===== src/rtl/led_seq_pkg.sv =====
// Shared types and constants for the LED effect sequencer.
// Holds the FSM state enum, the counter duration width and the step-table entry.
package led_seq_pkg;

  localparam int DUR_W   = 32;
  localparam int LED_W_C = 8;

  typedef enum logic [1:0] {
    ST_IDLE    = 2'd0,
    ST_LOAD    = 2'd1,
    ST_RUN     = 2'd2,
    ST_ADVANCE = 2'd3
  } state_t;

  typedef struct packed {
    logic [LED_W_C-1:0] pattern;
    logic [DUR_W-1:0]   duration;
  } step_t;

endpackage


===== src/rtl/led_seq_table.sv =====
// Step register file: one synchronous write port, one asynchronous read port.
// Entries clear to zero on reset.
module led_seq_table
  import led_seq_pkg::*;
#(
  parameter int STEPS   = 8,
  parameter int STEP_AW = 3
) (
  input  logic               i_clk,
  input  logic               i_reset_n,
  input  logic               i_we,
  input  logic [STEP_AW-1:0] i_waddr,
  input  step_t              i_wdata,
  input  logic [STEP_AW-1:0] i_raddr,
  output step_t              o_rdata
);

  step_t r_mem [STEPS];

  // Table storage: cleared by reset, written whenever the write strobe is high.
  always_ff @(posedge i_clk) begin
    if (!i_reset_n) begin
      for (int i = 0; i < STEPS; i++) begin
        r_mem[i] <= '0;
      end
    end else if (i_we) begin
      r_mem[i_waddr] <= i_wdata;
    end
  end

  assign o_rdata = r_mem[i_raddr];

endmodule


===== src/rtl/led_sequencer.sv =====
// LED effect sequencer: steps through a table of {pattern, duration} entries,
// programming and enabling the external 32-bit counter for each dwell.
// Optional build macro LED_SEQ_PINGPONG_EN: looping sequences bounce between
// the ends of the table instead of wrapping back to step 0.
//
// Counter handshake: in LOAD the limit is written (cnt_limit_we=1) while the
// count is held cleared; in RUN the counter is enabled and the sequencer
// leaves RUN on the first cycle cnt_limit_reached is seen high.
module led_sequencer
  import led_seq_pkg::*;
#(
  parameter int LED_W   = LED_W_C,
  parameter int STEPS   = 8,
  parameter int STEP_AW = 3
) (
  input  logic               clk,
  input  logic               reset,
  input  logic               cfg_we,
  input  logic [STEP_AW-1:0] cfg_addr,
  input  logic [LED_W-1:0]   cfg_pattern,
  input  logic [DUR_W-1:0]   cfg_duration,
  input  logic [STEP_AW:0]   num_steps,
  input  logic               start,
  input  logic               stop,
  input  logic               loop_en,
  output logic [DUR_W-1:0]   cnt_limit,
  output logic               cnt_limit_we,
  output logic               cnt_reset,
  output logic               cnt_enable,
  input  logic               cnt_limit_reached,
  output logic [LED_W-1:0]   leds,
  output logic               busy,
  output logic               done,
  output state_t             o_state
);

  localparam logic [STEP_AW:0]   STEPS_L = (STEP_AW+1)'(STEPS);
  localparam logic [STEP_AW:0]   ONE_N   = (STEP_AW+1)'(1);
  localparam logic [STEP_AW-1:0] ONE_I   = STEP_AW'(1);

  state_t             r_state;
  logic [STEP_AW-1:0] r_idx;
  logic [LED_W-1:0]   r_leds;
  logic               r_done;
  logic [DUR_W-1:0]   r_limit_hold;
`ifdef LED_SEQ_PINGPONG_EN
  logic               r_dir_down;
  logic               w_multi;
`endif

  step_t              w_wdata;
  step_t              w_step;
  logic               w_num_ok;
  logic               w_has_next;

  assign w_wdata = '{pattern: cfg_pattern, duration: cfg_duration};

  led_seq_table #(
    .STEPS   (STEPS),
    .STEP_AW (STEP_AW)
  ) u_table (
    .i_clk     (clk),
    .i_reset_n (reset),
    .i_we      (cfg_we),
    .i_waddr   (cfg_addr),
    .i_wdata   (w_wdata),
    .i_raddr   (r_idx),
    .o_rdata   (w_step)
  );

  // A start is honoured only for a step count inside 1..STEPS.
  assign w_num_ok   = (num_steps != '0) && (num_steps <= STEPS_L);
  // num_steps is live, so the end test uses whatever value is present now.
  assign w_has_next = (({1'b0, r_idx} + ONE_N) < num_steps);
`ifdef LED_SEQ_PINGPONG_EN
  assign w_multi    = (num_steps > ONE_N);
`endif

  // Sequencer FSM with registered LED, done and held-limit outputs.
  always_ff @(posedge clk) begin
    if (!reset) begin
      r_state      <= ST_IDLE;
      r_idx        <= '0;
      r_leds       <= '0;
      r_done       <= 1'b0;
      r_limit_hold <= '0;
`ifdef LED_SEQ_PINGPONG_EN
      r_dir_down   <= 1'b0;
`endif
    end else begin
      r_done <= 1'b0;
      if ((r_state != ST_IDLE) && stop) begin
        // Abort blanks the LEDs; stop also beats a simultaneous start.
        r_state <= ST_IDLE;
        r_leds  <= '0;
      end else begin
        case (r_state)
          ST_IDLE: begin
            if (start && !stop && w_num_ok) begin
              r_idx   <= '0;
              r_state <= ST_LOAD;
`ifdef LED_SEQ_PINGPONG_EN
              r_dir_down <= 1'b0;
`endif
            end
          end
          ST_LOAD: begin
            r_limit_hold <= w_step.duration;
            r_leds       <= w_step.pattern;
            r_state      <= ST_RUN;
          end
          ST_RUN: begin
            if (cnt_limit_reached) begin
              r_state <= ST_ADVANCE;
            end
          end
          ST_ADVANCE: begin
`ifdef LED_SEQ_PINGPONG_EN
            if (r_dir_down && loop_en) begin
              // Walking back down; bounce at step 0 without repeating it.
              if (r_idx != '0) begin
                r_idx <= r_idx - ONE_I;
              end else begin
                r_dir_down <= 1'b0;
                r_idx      <= w_multi ? ONE_I : '0;
              end
              r_state <= ST_LOAD;
            end else if (w_has_next) begin
              r_dir_down <= 1'b0;
              r_idx      <= r_idx + ONE_I;
              r_state    <= ST_LOAD;
            end else if (loop_en) begin
              // Top end reached; turn around unless the table has one step.
              if (w_multi) begin
                r_dir_down <= 1'b1;
                r_idx      <= r_idx - ONE_I;
              end else begin
                r_idx <= '0;
              end
              r_state <= ST_LOAD;
            end else begin
              r_done  <= 1'b1;
              r_state <= ST_IDLE;
            end
`else
            if (w_has_next) begin
              r_idx   <= r_idx + ONE_I;
              r_state <= ST_LOAD;
            end else if (loop_en) begin
              r_idx   <= '0;
              r_state <= ST_LOAD;
            end else begin
              r_done  <= 1'b1;
              r_state <= ST_IDLE;
            end
`endif
          end
          default: r_state <= ST_IDLE;
        endcase
      end
    end
  end

  // Counter controls decode straight from the registered state.
  assign cnt_limit_we = (r_state == ST_LOAD);
  assign cnt_reset    = (r_state == ST_IDLE) || (r_state == ST_LOAD);
  assign cnt_enable   = (r_state == ST_RUN);
  assign busy         = (r_state != ST_IDLE);
  // Live table value while loading, otherwise the last loaded limit.
  assign cnt_limit    = (r_state == ST_LOAD) ? w_step.duration : r_limit_hold;
  assign leds         = r_leds;
  assign done         = r_done;
  assign o_state      = r_state;

endmodule


===== config.mk =====
export PLATFORM = asap7
export DESIGN_NAME = led_sequencer
export DESIGN_NICKNAME = d
export VERILOG_FILES = /design/src/rtl/led_seq_pkg.sv /design/src/rtl/led_seq_table.sv /design/src/rtl/led_sequencer.sv
export SDC_FILE = /design/constraint.sdc
export NUM_CORES = 1
export LEC_CHECK = 0
export BUFFER_PORTS_ARGS = -buffer_cell BUFx2_ASAP7_75t_R
export CAP_MARGIN = 20
export CORE_MARGIN = 1
export CORE_UTILIZATION = 26
export CORNER = WC
export DETAILED_ROUTE_END_ITERATION = 12
export PLACE_DENSITY_LB_ADDON = 0.05
export SYNTH_ARGS = -nofsm -noshare
export SYNTH_HDL_FRONTEND = slang
export SYNTH_HIERARCHICAL = 1
export SYNTH_MINIMUM_KEEP_SIZE = 0
export SYNTH_SLANG_ARGS = --single-unit

===== constraint.sdc =====
# times in ps, capacitances in fF
create_clock -name clk -period 680 [get_ports clk]
set_input_delay 136 -clock clk [delete_from_list [all_inputs] [get_ports clk]]
set_output_delay 136 -clock clk [all_outputs]
set_load 5 [all_outputs]

### Word-level counts from Yosys, hierarchy flattened

Memory sizes are Yosys's and may differ from the RTL's. A register that Yosys moved wholly into a read port is not among the register bits.
Cells that the tools add are included.

* register bits after elaboration: 46
* latch bits: 0
* bits in writable memories: 320
* memory bits (read-only): 0
* bits of input ports: 54
* output and inout port bits: 47
* word-level logic and storage cells: 54
* memories: 1

Memory list
* u_table.r_mem: depth 8, bits a word 40, read ports 1, clocked after Yosys merged registers in 1, write ports 8, line led_seq_table.sv:18 `step_t r_mem [STEPS];`

* add/sub/neg operators: 2
* $mul: 0
* div/mod/pow operators: 0
* magnitude comparators: 2
* eq/ne operators: 6
* shift operators: 0
* multiplexer cells: 20
* bitwise logic cells: 3
* reduce and logical (&&, ||, !) cells: 15

Operators by type and width (number)
* two-way mux 40 bit: 1
* OR reduction 40 bit: 1
* two-way mux 32 bit: 1
* two-way mux 3 bit: 6
* two-way mux 1 bit: 8
* one-hot mux 2 bit (4 select lines): 1
* one-hot mux 3 bit (2 select lines): 1
* adder 3 x 1 -> 4 bit, second input constant: 1
* == test 2 bit, second input constant: 2
* <= comparator 4 bit, second input constant: 1
* logical AND 1 bit: 4
* < comparator 4 bit: 1
* two-way mux 2 bit: 2
* AND reduction 4 bit: 1
* nonzero test 2 bit: 2
* nonzero test 4 bit: 1
* OR reduction 4 bit: 1
* adder 3 x 1 -> 3 bit, second input constant: 1
* inequality test 3 bit, second input constant: 1
* NOT 1 bit: 3
* == test 2 x 1 -> 1 bit, second input constant: 1
* zero test 2 bit: 1
* inequality test 2 x 1 -> 1 bit, second input constant: 1
* inequality test 2 bit, second input constant: 1
* other kinds (4): 4

### Longest topological paths before layout

Gate-level depths: netlist (run 1).

* depth after elaboration: 7
* mapped depth: 10
* mapped depth without buffers: 7

### Cells and area by module

The synthesis (run 1) kept the hierarchy.

By module, submodules not included
* led_seq_table: times used 1, cells each 1824, area an instance 219.473 µm², sequential area each 93.312 µm²
* led_sequencer: times used 1, cells each 314, area an instance 38.899 µm², sequential area each 13.414 µm²

### Worst setup path before layout (run 1)

Ideal clock, no wire load.

* kind: register -> output
* from: register, netlist name r_idx[1]
* to: output port cnt_limit[19]
* arrival: 427.6 ps
* data required time: 544.0 ps
* slack: 116.4 ps
* cell stages (with the launch flop): 9
* path buffers: 3
* cell sequence: DFFHQNx1 INVx1 BUFx6f BUFx12f BUFx12f NAND2x1 OA211x2 OR4x1 AO21x1

RTL lines
* end, declared: line led_sequencer.sv:26 `output logic [DUR_W-1:0] cnt_limit,`

==> key figures, run 1 <==
Routing
  – Remaining DRCs: 0
  – Via density: approximately 7.8
  – WL/cell: 3.27 microns
  – Vias post-DR: 18900
  – DR WL M4: between 600 and 700 microns
  – Overall routed net length: ~8000 microns
  – Pre-antenna DRT Iters: 4
  – Antenna viol nets, final: 0
  – M3 wire len: around 3600 microns
  – M2 WL: about 3600 microns
  – Iter 0 DRT Violations: approximately 470

Clock tree
  – CTS Sinks: 366
  – Clock Tree Buf Depth: 3
  – Clk Tree Root Cell: BUFx8
  – CTS tree: done
  – Clock transition at path regs: roughly 23 ps
  – Num CTS Buffers: 25
  – Clk Latency, worst-skew pair: approximately 140 ps
  – Htree depth: 1

Worst setup path
  – Crit path launch type: flop
  – Worst setup path class: flop to output pin
  – Critical Path Stages: 7
  – WP data arrival: ~580 ps
  – Crit-path cells: INVx2 > AND2x6 > BUFx4f > OA211x2 > OR4x1 > AO21x1 > BUFx3
  – R2R depth: 10
  – Required @ worst endpoint: around 540 ps
  – Critical Path Max Stage Delay: 85 ps
  – Critical path's top delay family: simple AND/OR/NAND/NOR gates
  – Setup slack, reg-to-reg: 55 ps
  – CP Capture Type: output pin
  – Crit path max-delay cell type: DFFHQNx1
  – Worst path buffer plus inverter count: 3
  – CP max FO: 13

Placed design
  – Placer Congestion: 0.540
  – I/O Buffers: 100
  – Post-DP HPWL: between 4000 and 5000 microns

Floorplanning
  – Boundary pin count: around 100
  – Starting Density: 0.262
  – Die area: ~1100 sq um
  – Die outline height: 33.5 microns
  – Core ar.: between 900 and 1000 sq um
  – Site Rows: roughly 120
  – Die X: 33.5 microns

Global routing
  – Vias in the first global route: between 15000 and 20000
  – Largest net degree at the start of global routing: 88
  – First-pass GRT wire length: 11100 microns
  – All-Layer GR Usage: 0.0823
  – Gr ovfl total: 0

Timing
  – Final Worst Setup Slack: -39.0 ps
  – Setup violators final: 32
  – Headroom to the max-slew limit: 0.321
  – Period utilisation layout: 1.06
  – Fmax: between 1000 and 1500 MHz
  – Final slew viol count: 0
  – Post-route setup TNS: -875 ps
  – Minimum clock period: 719 ps
  – Hold WS: approximately 31 ps
  – RSZ-0062 raised after global routing: true
  – Setup Skew: between 10 and 15 ps
  – Hold Fails Final Rpt: 0
  – Slew @ Worst Pin: 217 ps

Yosys
  – Mapped Cells: 2138
  – Yosys cell types: 35
  – Ys flop type: DFFHQNx1
  – Net Count, Synth: 2192
  – Post-Syn Area: 258 sq um
  – Syn_area_per_cell: between 0.1 and 0.15 sq um
  – Ys async rst share: 0
  – Seq/Total Area, Yosys: 0.413
  – Register bit total from synthesis: 366
  – YS warnings: 33

Power and ir drop
  – Peak VDD IR: 1.45 mV
  – P_leak: slightly above 4000 nW
  – Pwr dens: ~3800 nW/um^2

Cells and area
  – Area Growth Syn to Fin: 7.05%
  – Fraction of layout cells with a size suffix above 1: 0.282
  – Diode count: 0
  – Nets: 2185

Outcome
  – Outcome: finished with violations
  – Violated checks: negative setup slack

Flow run
  – Max_cap viols: 0

Worst hold path
  – Hold path depth: 3
  – Worst Hold Class: input port to flop
[routing by layer]
layer  global-route usage  share of wire
M2                  0.209           0.46
M3                  0.157           0.45
M4                 0.0227          0.076
M5                 0.0128          0.019
M6                      0              0
M7                      0              0
[power by group]
group | leakage [nW] | internal, mW | total, mW | switching, mW
logic | 2970 | 0.0350 | 0.0886 | 0.0507
clock network | 218 | 0.241 | 0.435 | 0.194
registers | 935 | 0.523 | 0.531 | 0.00710
[synthesized netlist by cell type, types with 2 or more instances]
master,number,area [sq um]
OR2x2,3,0.262
NOR2x1,40,3.50
XNOR2x2,3,0.481
NAND2x2,2,0.292
DFFHQNx1,366,107
BUFx3,37,3.24
BUFx4f,4,0.467
BUFx6f,21,3.06
OR4x1,40,4.08
AO21x2,141,14.4
AO21x1,214,18.7
INVx1,340,14.9
NAND2x1,196,17.1
AND2x4,2,0.292
BUFx12f,14,3.67
OR4x2,3,0.350
BUFx2,140,10.2
AND3x1,328,28.7
OA211x2,200,23.3
OR3x1,15,1.31
AND2x2,10,0.875
OAI21x1,5,0.583
AND4x1,2,0.204
[cells by family (layout without fill, tap and decap cells)]
logic type / count (synthesis) / count (layout) / share of synthesized area
and+or+nand+nor: 646 / 646 / 0.223
AOI/OAI and AO/OA: 564 / 564 / 0.223
buffers and inverters: 558 / 568 / 0.138
DFF: 366 / 366 / 0.413
xor gates and xnor gates: 3 / 3 / 0.00186
adders and majority gates: 1 / 1 / 0.000508
[cell usage in the layout (no fill, tap or decap), types with 38 or more instances in the layout]
cell type    n
NOR2x1      38
AO21x2     141
OA211x2    200
DFFHQNx1   366
NAND2x1    196
INVx1      336
OR4x1       40
BUFx2      101
AND3x1     328
AO21x1     214
[cell type report]
cell class / instances / area [sq um]
fillers: 4519 / 709
multi-input cells: 1214 / 116
flip-flops and latches: 366 / 107
repair buffers: 182 / 19.6
inverters: 341 / 15.1
clock buffers: 39 / 9.89
well taps: 291 / 8.49
clock inverters: 5 / 0.481
repair inverters: 1 / 0.0729
[worst register-to-register path: stages, from the launching register on]
cell and delay [ps]:
DFFHQNx1 81, BUFx6f 42, INVx11 27, BUFx4 72, BUFx6f 64, BUFx2 82
NAND2x1 21, OA211x2 59, OR4x1 60, OR3x1 45, OA211x2 56
[per-stage QoR]
step           total power, mW  std cells  utilization  setup WS [ps]  instance area (sq um)
2_1_floorplan            0.615       2138            -            116                    258
3_3_place_gp             0.634       2379        0.264           61.5                    260
3_5_place_dp             0.634       2379        0.264           60.1                    260
4_1_cts                   1.06       2439        0.280          -48.5                    276
5_1_grt                   1.08       2439        0.281          -63.5                    277
6_report                  1.05       2439        0.281          -39.0                    277
[flip-flops by register name, indices dropped and copies added (netlist names)]
name           count
done               1
leds               8
o_state            2
r_limit_hold      32
r_idx              3
u_table/r_mem    320
[path summary, 6_finish.rpt]
path / to / from
setup / recovery: cnt_limit[14] / r_idx[2]
hold / removal: done / loop_en
setup reg to reg: leds[0] / r_idx[1]
hold reg to reg: u_table/r_mem[1][28] / u_table/r_mem[1][28]
[repair_timing]
item,CTS,global route
gates resized for setup,105,38
cloned,8,0
setup buffers,8,0
setup endpoints to repair,32,32
pin swaps,6,7
hold buffers,0,0
(Power assumes the default switching activity.)
==> run 2, diff against run 1 <==
--- a/config.mk
+++ b/config.mk
@@ -12,6 +12,7 @@
 export CORNER = WC
 export DETAILED_ROUTE_END_ITERATION = 12
 export PLACE_DENSITY_LB_ADDON = 0.05
+export SKIP_LAST_GASP = 1
 export SYNTH_ARGS = -nofsm -noshare
 export SYNTH_HDL_FRONTEND = slang
 export SYNTH_HIERARCHICAL = 1
==> run 2 against run 1 <==
- fmax down 0.85%
- global-route usage is essentially flat
- register-to-register slack worse by 6 ps
- clock skew down 0.067 ps
- clock-buffer cell count is the same
- combinational power shrank 2%
- utilization about the same
- final area is 0.14% lower
- the flow still finishes with violations (negative setup slack)
- largest cell class unchanged
- via count rose by 0.17%
==> key figures, run 2 (synthesized netlist as in run 1, its figures left out) <==
Timing
  – Period utilisation layout: 1.07
  – Slew @ Worst Pin: between 200 and 250 ps
  – Headroom to the max-slew limit: 0.315
  – Final slew viol count: 0
  – Hold Fails Final Rpt: 0
  – Minimum clock period: around 730 ps
  – Hold WS: 30.9 ps
  – Setup violators final: 32
  – Final Worst Setup Slack: -45.1 ps
  – Post-route setup TNS: -1060 ps
  – Fmax: between 1000 and 1500 MHz
  – Setup Skew: around 14 ps
  – RSZ-0062 raised after global routing: true

Outcome
  – Violated checks: negative setup slack
  – Outcome: finished with violations

Worst setup path
  – Critical path's top delay family: simple AND/OR/NAND/NOR gates
  – CP Capture Type: output pin
  – WP data arrival: around 600 ps
  – CP max FO: 13
  – Critical Path Max Stage Delay: around 85 ps
  – Crit-path cells: INVx2 > AND2x4 > BUFx4f > OA211x2 > OR4x1 > AO21x1 > BUFx3
  – Required @ worst endpoint: about 540 ps
  – Worst path buffer plus inverter count: 3
  – Crit path launch type: flop
  – Crit path max-delay cell type: DFFHQNx1
  – Worst setup path class: flop to output pin

Cells and area
  – Most common cell after layout, fill and taps aside: DFFHQNx1
  – Area Growth Syn to Fin: 6.90%
  – Non-Filler Instances: about 2400
  – Max FFs per register: 320
  – Final Util: 0.280
  – Most flop-heavy register: u_table/r_mem
  – Diode count: 0
  – Fill cells: ~4500
  – Most frequent cells in the layout: DFFHQNx1 (366), INVx1 (336), AND3x1 (328)
  – Nets: 2189
  – Register area: 107 sq um
  – Area of the multi-input gates: about 120 sq um
  – Fraction of layout cells with a size suffix above 1: 0.283

Floorplanning
  – Die outline height: between 30 and 40 microns
  – Core ar.: just under 1000 sq um
  – Die X: 33.5 microns
  – Die area: ~1100 sq um
  – Boundary pin count: about 100
  – Starting Density: 0.262
  – Site Rows: roughly 120

Routing
  – Remaining DRCs: 0
  – WL/cell: about 3.3 microns
  – Iter 0 DRT Violations: between 400 and 500
  – Via density: between 7 and 8
  – Overall routed net length: 8030 microns
  – DR WL M4: 613 microns
  – Vias post-DR: 18900
  – Antenna viol nets, final: 0
  – M3 wire len: 3620 microns
  – Pre-antenna DRT Iters: 4
  – M2 WL: around 3600 microns

Clock tree
  – CTS Sinks: roughly 370
  – Hold_buf cts: 0
  – Clock Tree Buf Depth: 3
  – Clock transition at path regs: 23 ps
  – Num CTS Buffers: 25
  – Htree depth: 1
  – Clk Latency, worst-skew pair: 141 ps
  – Clk Tree Root Cell: BUFx8
  – CTS tree: done

Placed design
  – Placement Setup Slack: roughly 60 ps
  – Placed insts: ~2400
  – Placer Congestion: approximately 0.54
  – Post-DP HPWL: approximately 4500 microns
  – I/O Buffers: 100

Power and ir drop
  – Pwr dens: 3810 nW/um^2
  – Peak VDD IR: 1.45 mV
  – P_leak: between 4000 and 5000 nW

Global routing
  – All-Layer GR Usage: 0.0824
  – Largest net degree at the start of global routing: a little under 90
  – Vias in the first global route: ~16000
  – Gr ovfl total: 0
  – First-pass GRT wire length: 11100 microns

Flow run
  – Max_cap viols: 0

Worst hold path
  – Worst Hold Class: input port to flop
==> run 2: worst reg2reg max path, stage delays in order, from the launching register on <==
cell,delay [ps]
DFFHQNx1,82
BUFx6f,40
CKINVDCx8,31
BUFx4,75
BUFx6f,64
BUFx2,82
NAND2x1,21
OA211x2,58
OR4x1,61
OR3x1,45
OA211x2,56
==> run 2: path summary, 6_finish.rpt <==
path / startpoint / end / slack, ps / cells after the start
worst max-delay path: r_idx[2] / cnt_limit[14] / -45 / 7
worst min-delay path: loop_en / done / 31 / 3
worst max register to register: r_idx[1] / leds[0] / 48 / 10
worst min register to register: u_table/r_mem[1][28] / u_table/r_mem[1][28] / 114 / 3
==> run 2: through the flow <==
stage          total power [mW]  cell area (sq um)
5_1_grt                    1.08                276
4_1_cts                    1.06                275
2_1_floorplan             0.615                258
3_5_place_dp              0.634                260
3_3_place_gp              0.634                260
6_report                   1.05                276
==> run 2: what timing repair did <==
item | CTS | global route
setup endpoints to repair | 32 | 32
cloned | 8 | 3
setup buffers | 8 | 1
resized for setup | 82 | 22
endpoints found under the hold margin | 0 | 0
pin swaps | 6 | 5
==> run 2: layout make-up <==
class	count	area share
clock inverters	5	0.00174
clock buffers	39	0.0358
flip-flops and latches	366	0.386
well taps	291	0.0307
repair inverters	1	0.000211
inverters	341	0.0553
multi-input cells	1214	0.421
repair buffers	186	0.0692
==> run 2: power breakdown <==
| group | total (mW) | internal [mW] | switching [mW] |
|---|---|---|---|
| Clock | 0.435 | 0.241 | 0.195 |
| Sequential | 0.531 | 0.523 | 0.00710 |
| Combinational | 0.0869 | 0.0334 | 0.0505 |
==> run 2: per-layer routing <==
layer / track usage / share of wire
M2: 0.209 / 0.45
M3: 0.157 / 0.45
M4: 0.0227 / 0.076
M5: 0.0128 / 0.020
M6: 0 / 0
M7: 0 / 0
==> run 3, diff against run 2 <==
--- a/config.mk
+++ b/config.mk
@@ -8,7 +8,7 @@
 export BUFFER_PORTS_ARGS = -buffer_cell BUFx2_ASAP7_75t_R
 export CAP_MARGIN = 20
 export CORE_MARGIN = 1
-export CORE_UTILIZATION = 26
+export CORE_UTILIZATION = 40
 export CORNER = WC
 export DETAILED_ROUTE_END_ITERATION = 12
 export PLACE_DENSITY_LB_ADDON = 0.05
==> run 3 against run 2 <==
- total power is 2.4% lower
- the flow still finishes with violations (negative setup slack)
- first-iteration DRC count is 17% higher
- combinational power fell by 0.7%
- largest power group unchanged
==> key figures, run 3 (synthesized netlist as in run 1, its figures left out) <==
Global routing
  – First-pass GRT wire length: 10200 microns
  – Vias in the first global route: ~17000
  – All-Layer GR Usage: 0.108
  – Gr ovfl total: 0
  – Largest net degree at the start of global routing: 84

Worst setup path
  – WP data arrival: 578 ps
  – Crit path launch type: flop
  – CP max FO: 8
  – CP Capture Type: output pin
  – Crit-path cells: BUFx6f > INVx6 > BUFx12f > BUFx12f > NAND2x2 > OA211x2 > OR4x1 > AO21x2 > BUFx6f
  – Required @ worst endpoint: between 500 and 600 ps
  – Worst path buffer plus inverter count: 5
  – Critical Path Max Stage Delay: a little over 100 ps
  – Critical path's top delay family: buffers and inverters
  – Crit path max-delay cell type: DFFHQNx2
  – Worst setup path class: flop to output pin

Power and ir drop
  – Pwr dens: about 3700 nW/um^2
  – Sw frac: 0.232
  – Peak VDD IR: 1.65 mV
  – Int Pwr: just under 800 uW
  – Reg power frac: 0.516
  – NetSw: roughly 240 uW
  – P_leak: 4240 nW
  – Comb pwr share: 0.084
  – Clock power share: 0.400

Cells and area
  – Nets: between 2000 and 2500
  – Most flop-heavy register: u_table/r_mem
  – Fraction of layout cells with a size suffix above 1: 0.293
  – Diode count: 0
  – Max FFs per register: 320
  – Most common cell after layout, fill and taps aside: DFFHQNx1
  – Most frequent cells in the layout: DFFHQNx1 (365), INVx1 (336), AND3x1 (328)
  – Area Growth Syn to Fin: 7.56%
  – Final Util: 0.436
  – Non-Filler Instances: ~2400

Outcome
  – Outcome: finished with violations
  – Violated checks: negative setup slack

Floorplanning
  – Starting Density: 0.405
  – Site Rows: just over 90
  – Die X: ~27 microns
  – Boundary pin count: 101
  – Die area: around 750 sq um
  – Core ar.: about 640 sq um
  – Die outline height: 27.4 microns

Flow run
  – Max_cap viols: 0

Timing
  – Headroom to the max-slew limit: 0.193
  – Hold Fails Final Rpt: 0
  – Minimum clock period: roughly 700 ps
  – RSZ-0062 raised after global routing: true
  – Post-route setup TNS: -809 ps
  – Setup Skew: about 13 ps
  – Final Worst Setup Slack: -33.7 ps
  – Setup violators final: 32
  – Slew @ Worst Pin: around 260 ps
  – Final slew viol count: 0
  – Fmax: roughly 1400 MHz
  – Period utilisation layout: 1.05

Placed design
  – I/O Buffers: 100
  – Placer Congestion: around 0.55
  – Post-DP HPWL: 3760 microns
  – Placed insts: 2314

Routing
  – M3 wire len: ~3200 microns
  – Antenna viol nets, final: 0
  – M2 WL: 3090 microns
  – Vias post-DR: between 15000 and 20000
  – DR WL M4: around 550 microns
  – WL/cell: 2.92 microns
  – Iter 0 DRT Violations: 577
  – Via density: about 8
  – Overall routed net length: about 7000 microns
  – Pre-antenna DRT Iters: 4
  – Remaining DRCs: 0

Clock tree
  – CTS Sinks: ~370
  – Clk Latency, worst-skew pair: 133 ps
  – Clock Tree Buf Depth: 3
  – Clock transition at path regs: 23 ps
  – Htree depth: 1
  – Num CTS Buffers: 23
  – Clk Tree Root Cell: BUFx8
  – CTS tree: done
  – Hold_buf cts: 0

Worst hold path
  – Worst Hold Class: input port to flop
==> run 3: cell types whose count changed in the layout (fill, tap and decap cells not counted), sizes merged <==
cell,delta
NOR2,+1
INV,+1
BUF,+8
AND2,+2
==> run 3: per-layer routing <==
metal,vias to the layer above,part of all wire,global-route usage
M3,1053,0.46,0.211
M4,95,0.078,0.0246
M6,0,0,0
M5,0,0.021,0.0149
M1,7102,-,-
M2,10600,0.44,0.276
M7,-,0,0
==> run 3: tightest hold or removal path, delay by kind of cell <==
family        cells  cell delay (ps)
simple gates      1               22
buf+inv           2               33
==> run 3: through the flow <==
step	hold WS (ps)	setup slack (ps)	area [sq um]	total power, mW
2_1_floorplan	92.4	116	258	0.615
3_3_place_gp	108	28.8	258	0.631
3_5_place_dp	109	33.1	258	0.631
4_1_cts	32.4	-34.3	276	1.03
5_1_grt	30.6	-50.7	278	1.05
6_report	37.8	-33.7	278	1.03
==> run 3: worst paths after layout <==
kind | from | end | slack [ps] | cells after the start
max | r_idx[1] | cnt_limit[3] | -34 | 9
min | loop_en | done | 38 | 3
max reg2reg | r_idx[1] | leds[3] | 108 | 8
min reg2reg | u_table/r_mem[5][21] | u_table/r_mem[5][21] | 113 | 3
==> run 3: timing repair <==
| action | 4_1_cts | 5_1_grt |
|---|---|---|
| setup endpoints to repair | 32 | 32 |
| resized for setup | 125 | 29 |
| cloned | 23 | 1 |
| pin swaps | 21 | 19 |
| setup buffers | 16 | 2 |
==> run 3: power groups by stage <==
stage	logic, mW	registers [mW]	clock network [mW]
floorplan	0.0679	0.547	0
global placement	0.0833	0.548	0
detailed placement	0.0833	0.548	0
CTS	0.0858	0.531	0.417
global route	0.0907	0.531	0.431
finish	0.0863	0.531	0.411
==> run 3: area by class of cell <==
type                    instances  area [sq um]
flip-flops and latches        366           107
multi-input cells            1217           117
clock buffers                  36          9.40
repair inverters                2         0.394
repair buffers                197          21.8
fillers                      3243           359
inverters                     341          15.1
clock inverters                 5         0.365
well taps                     233          6.79
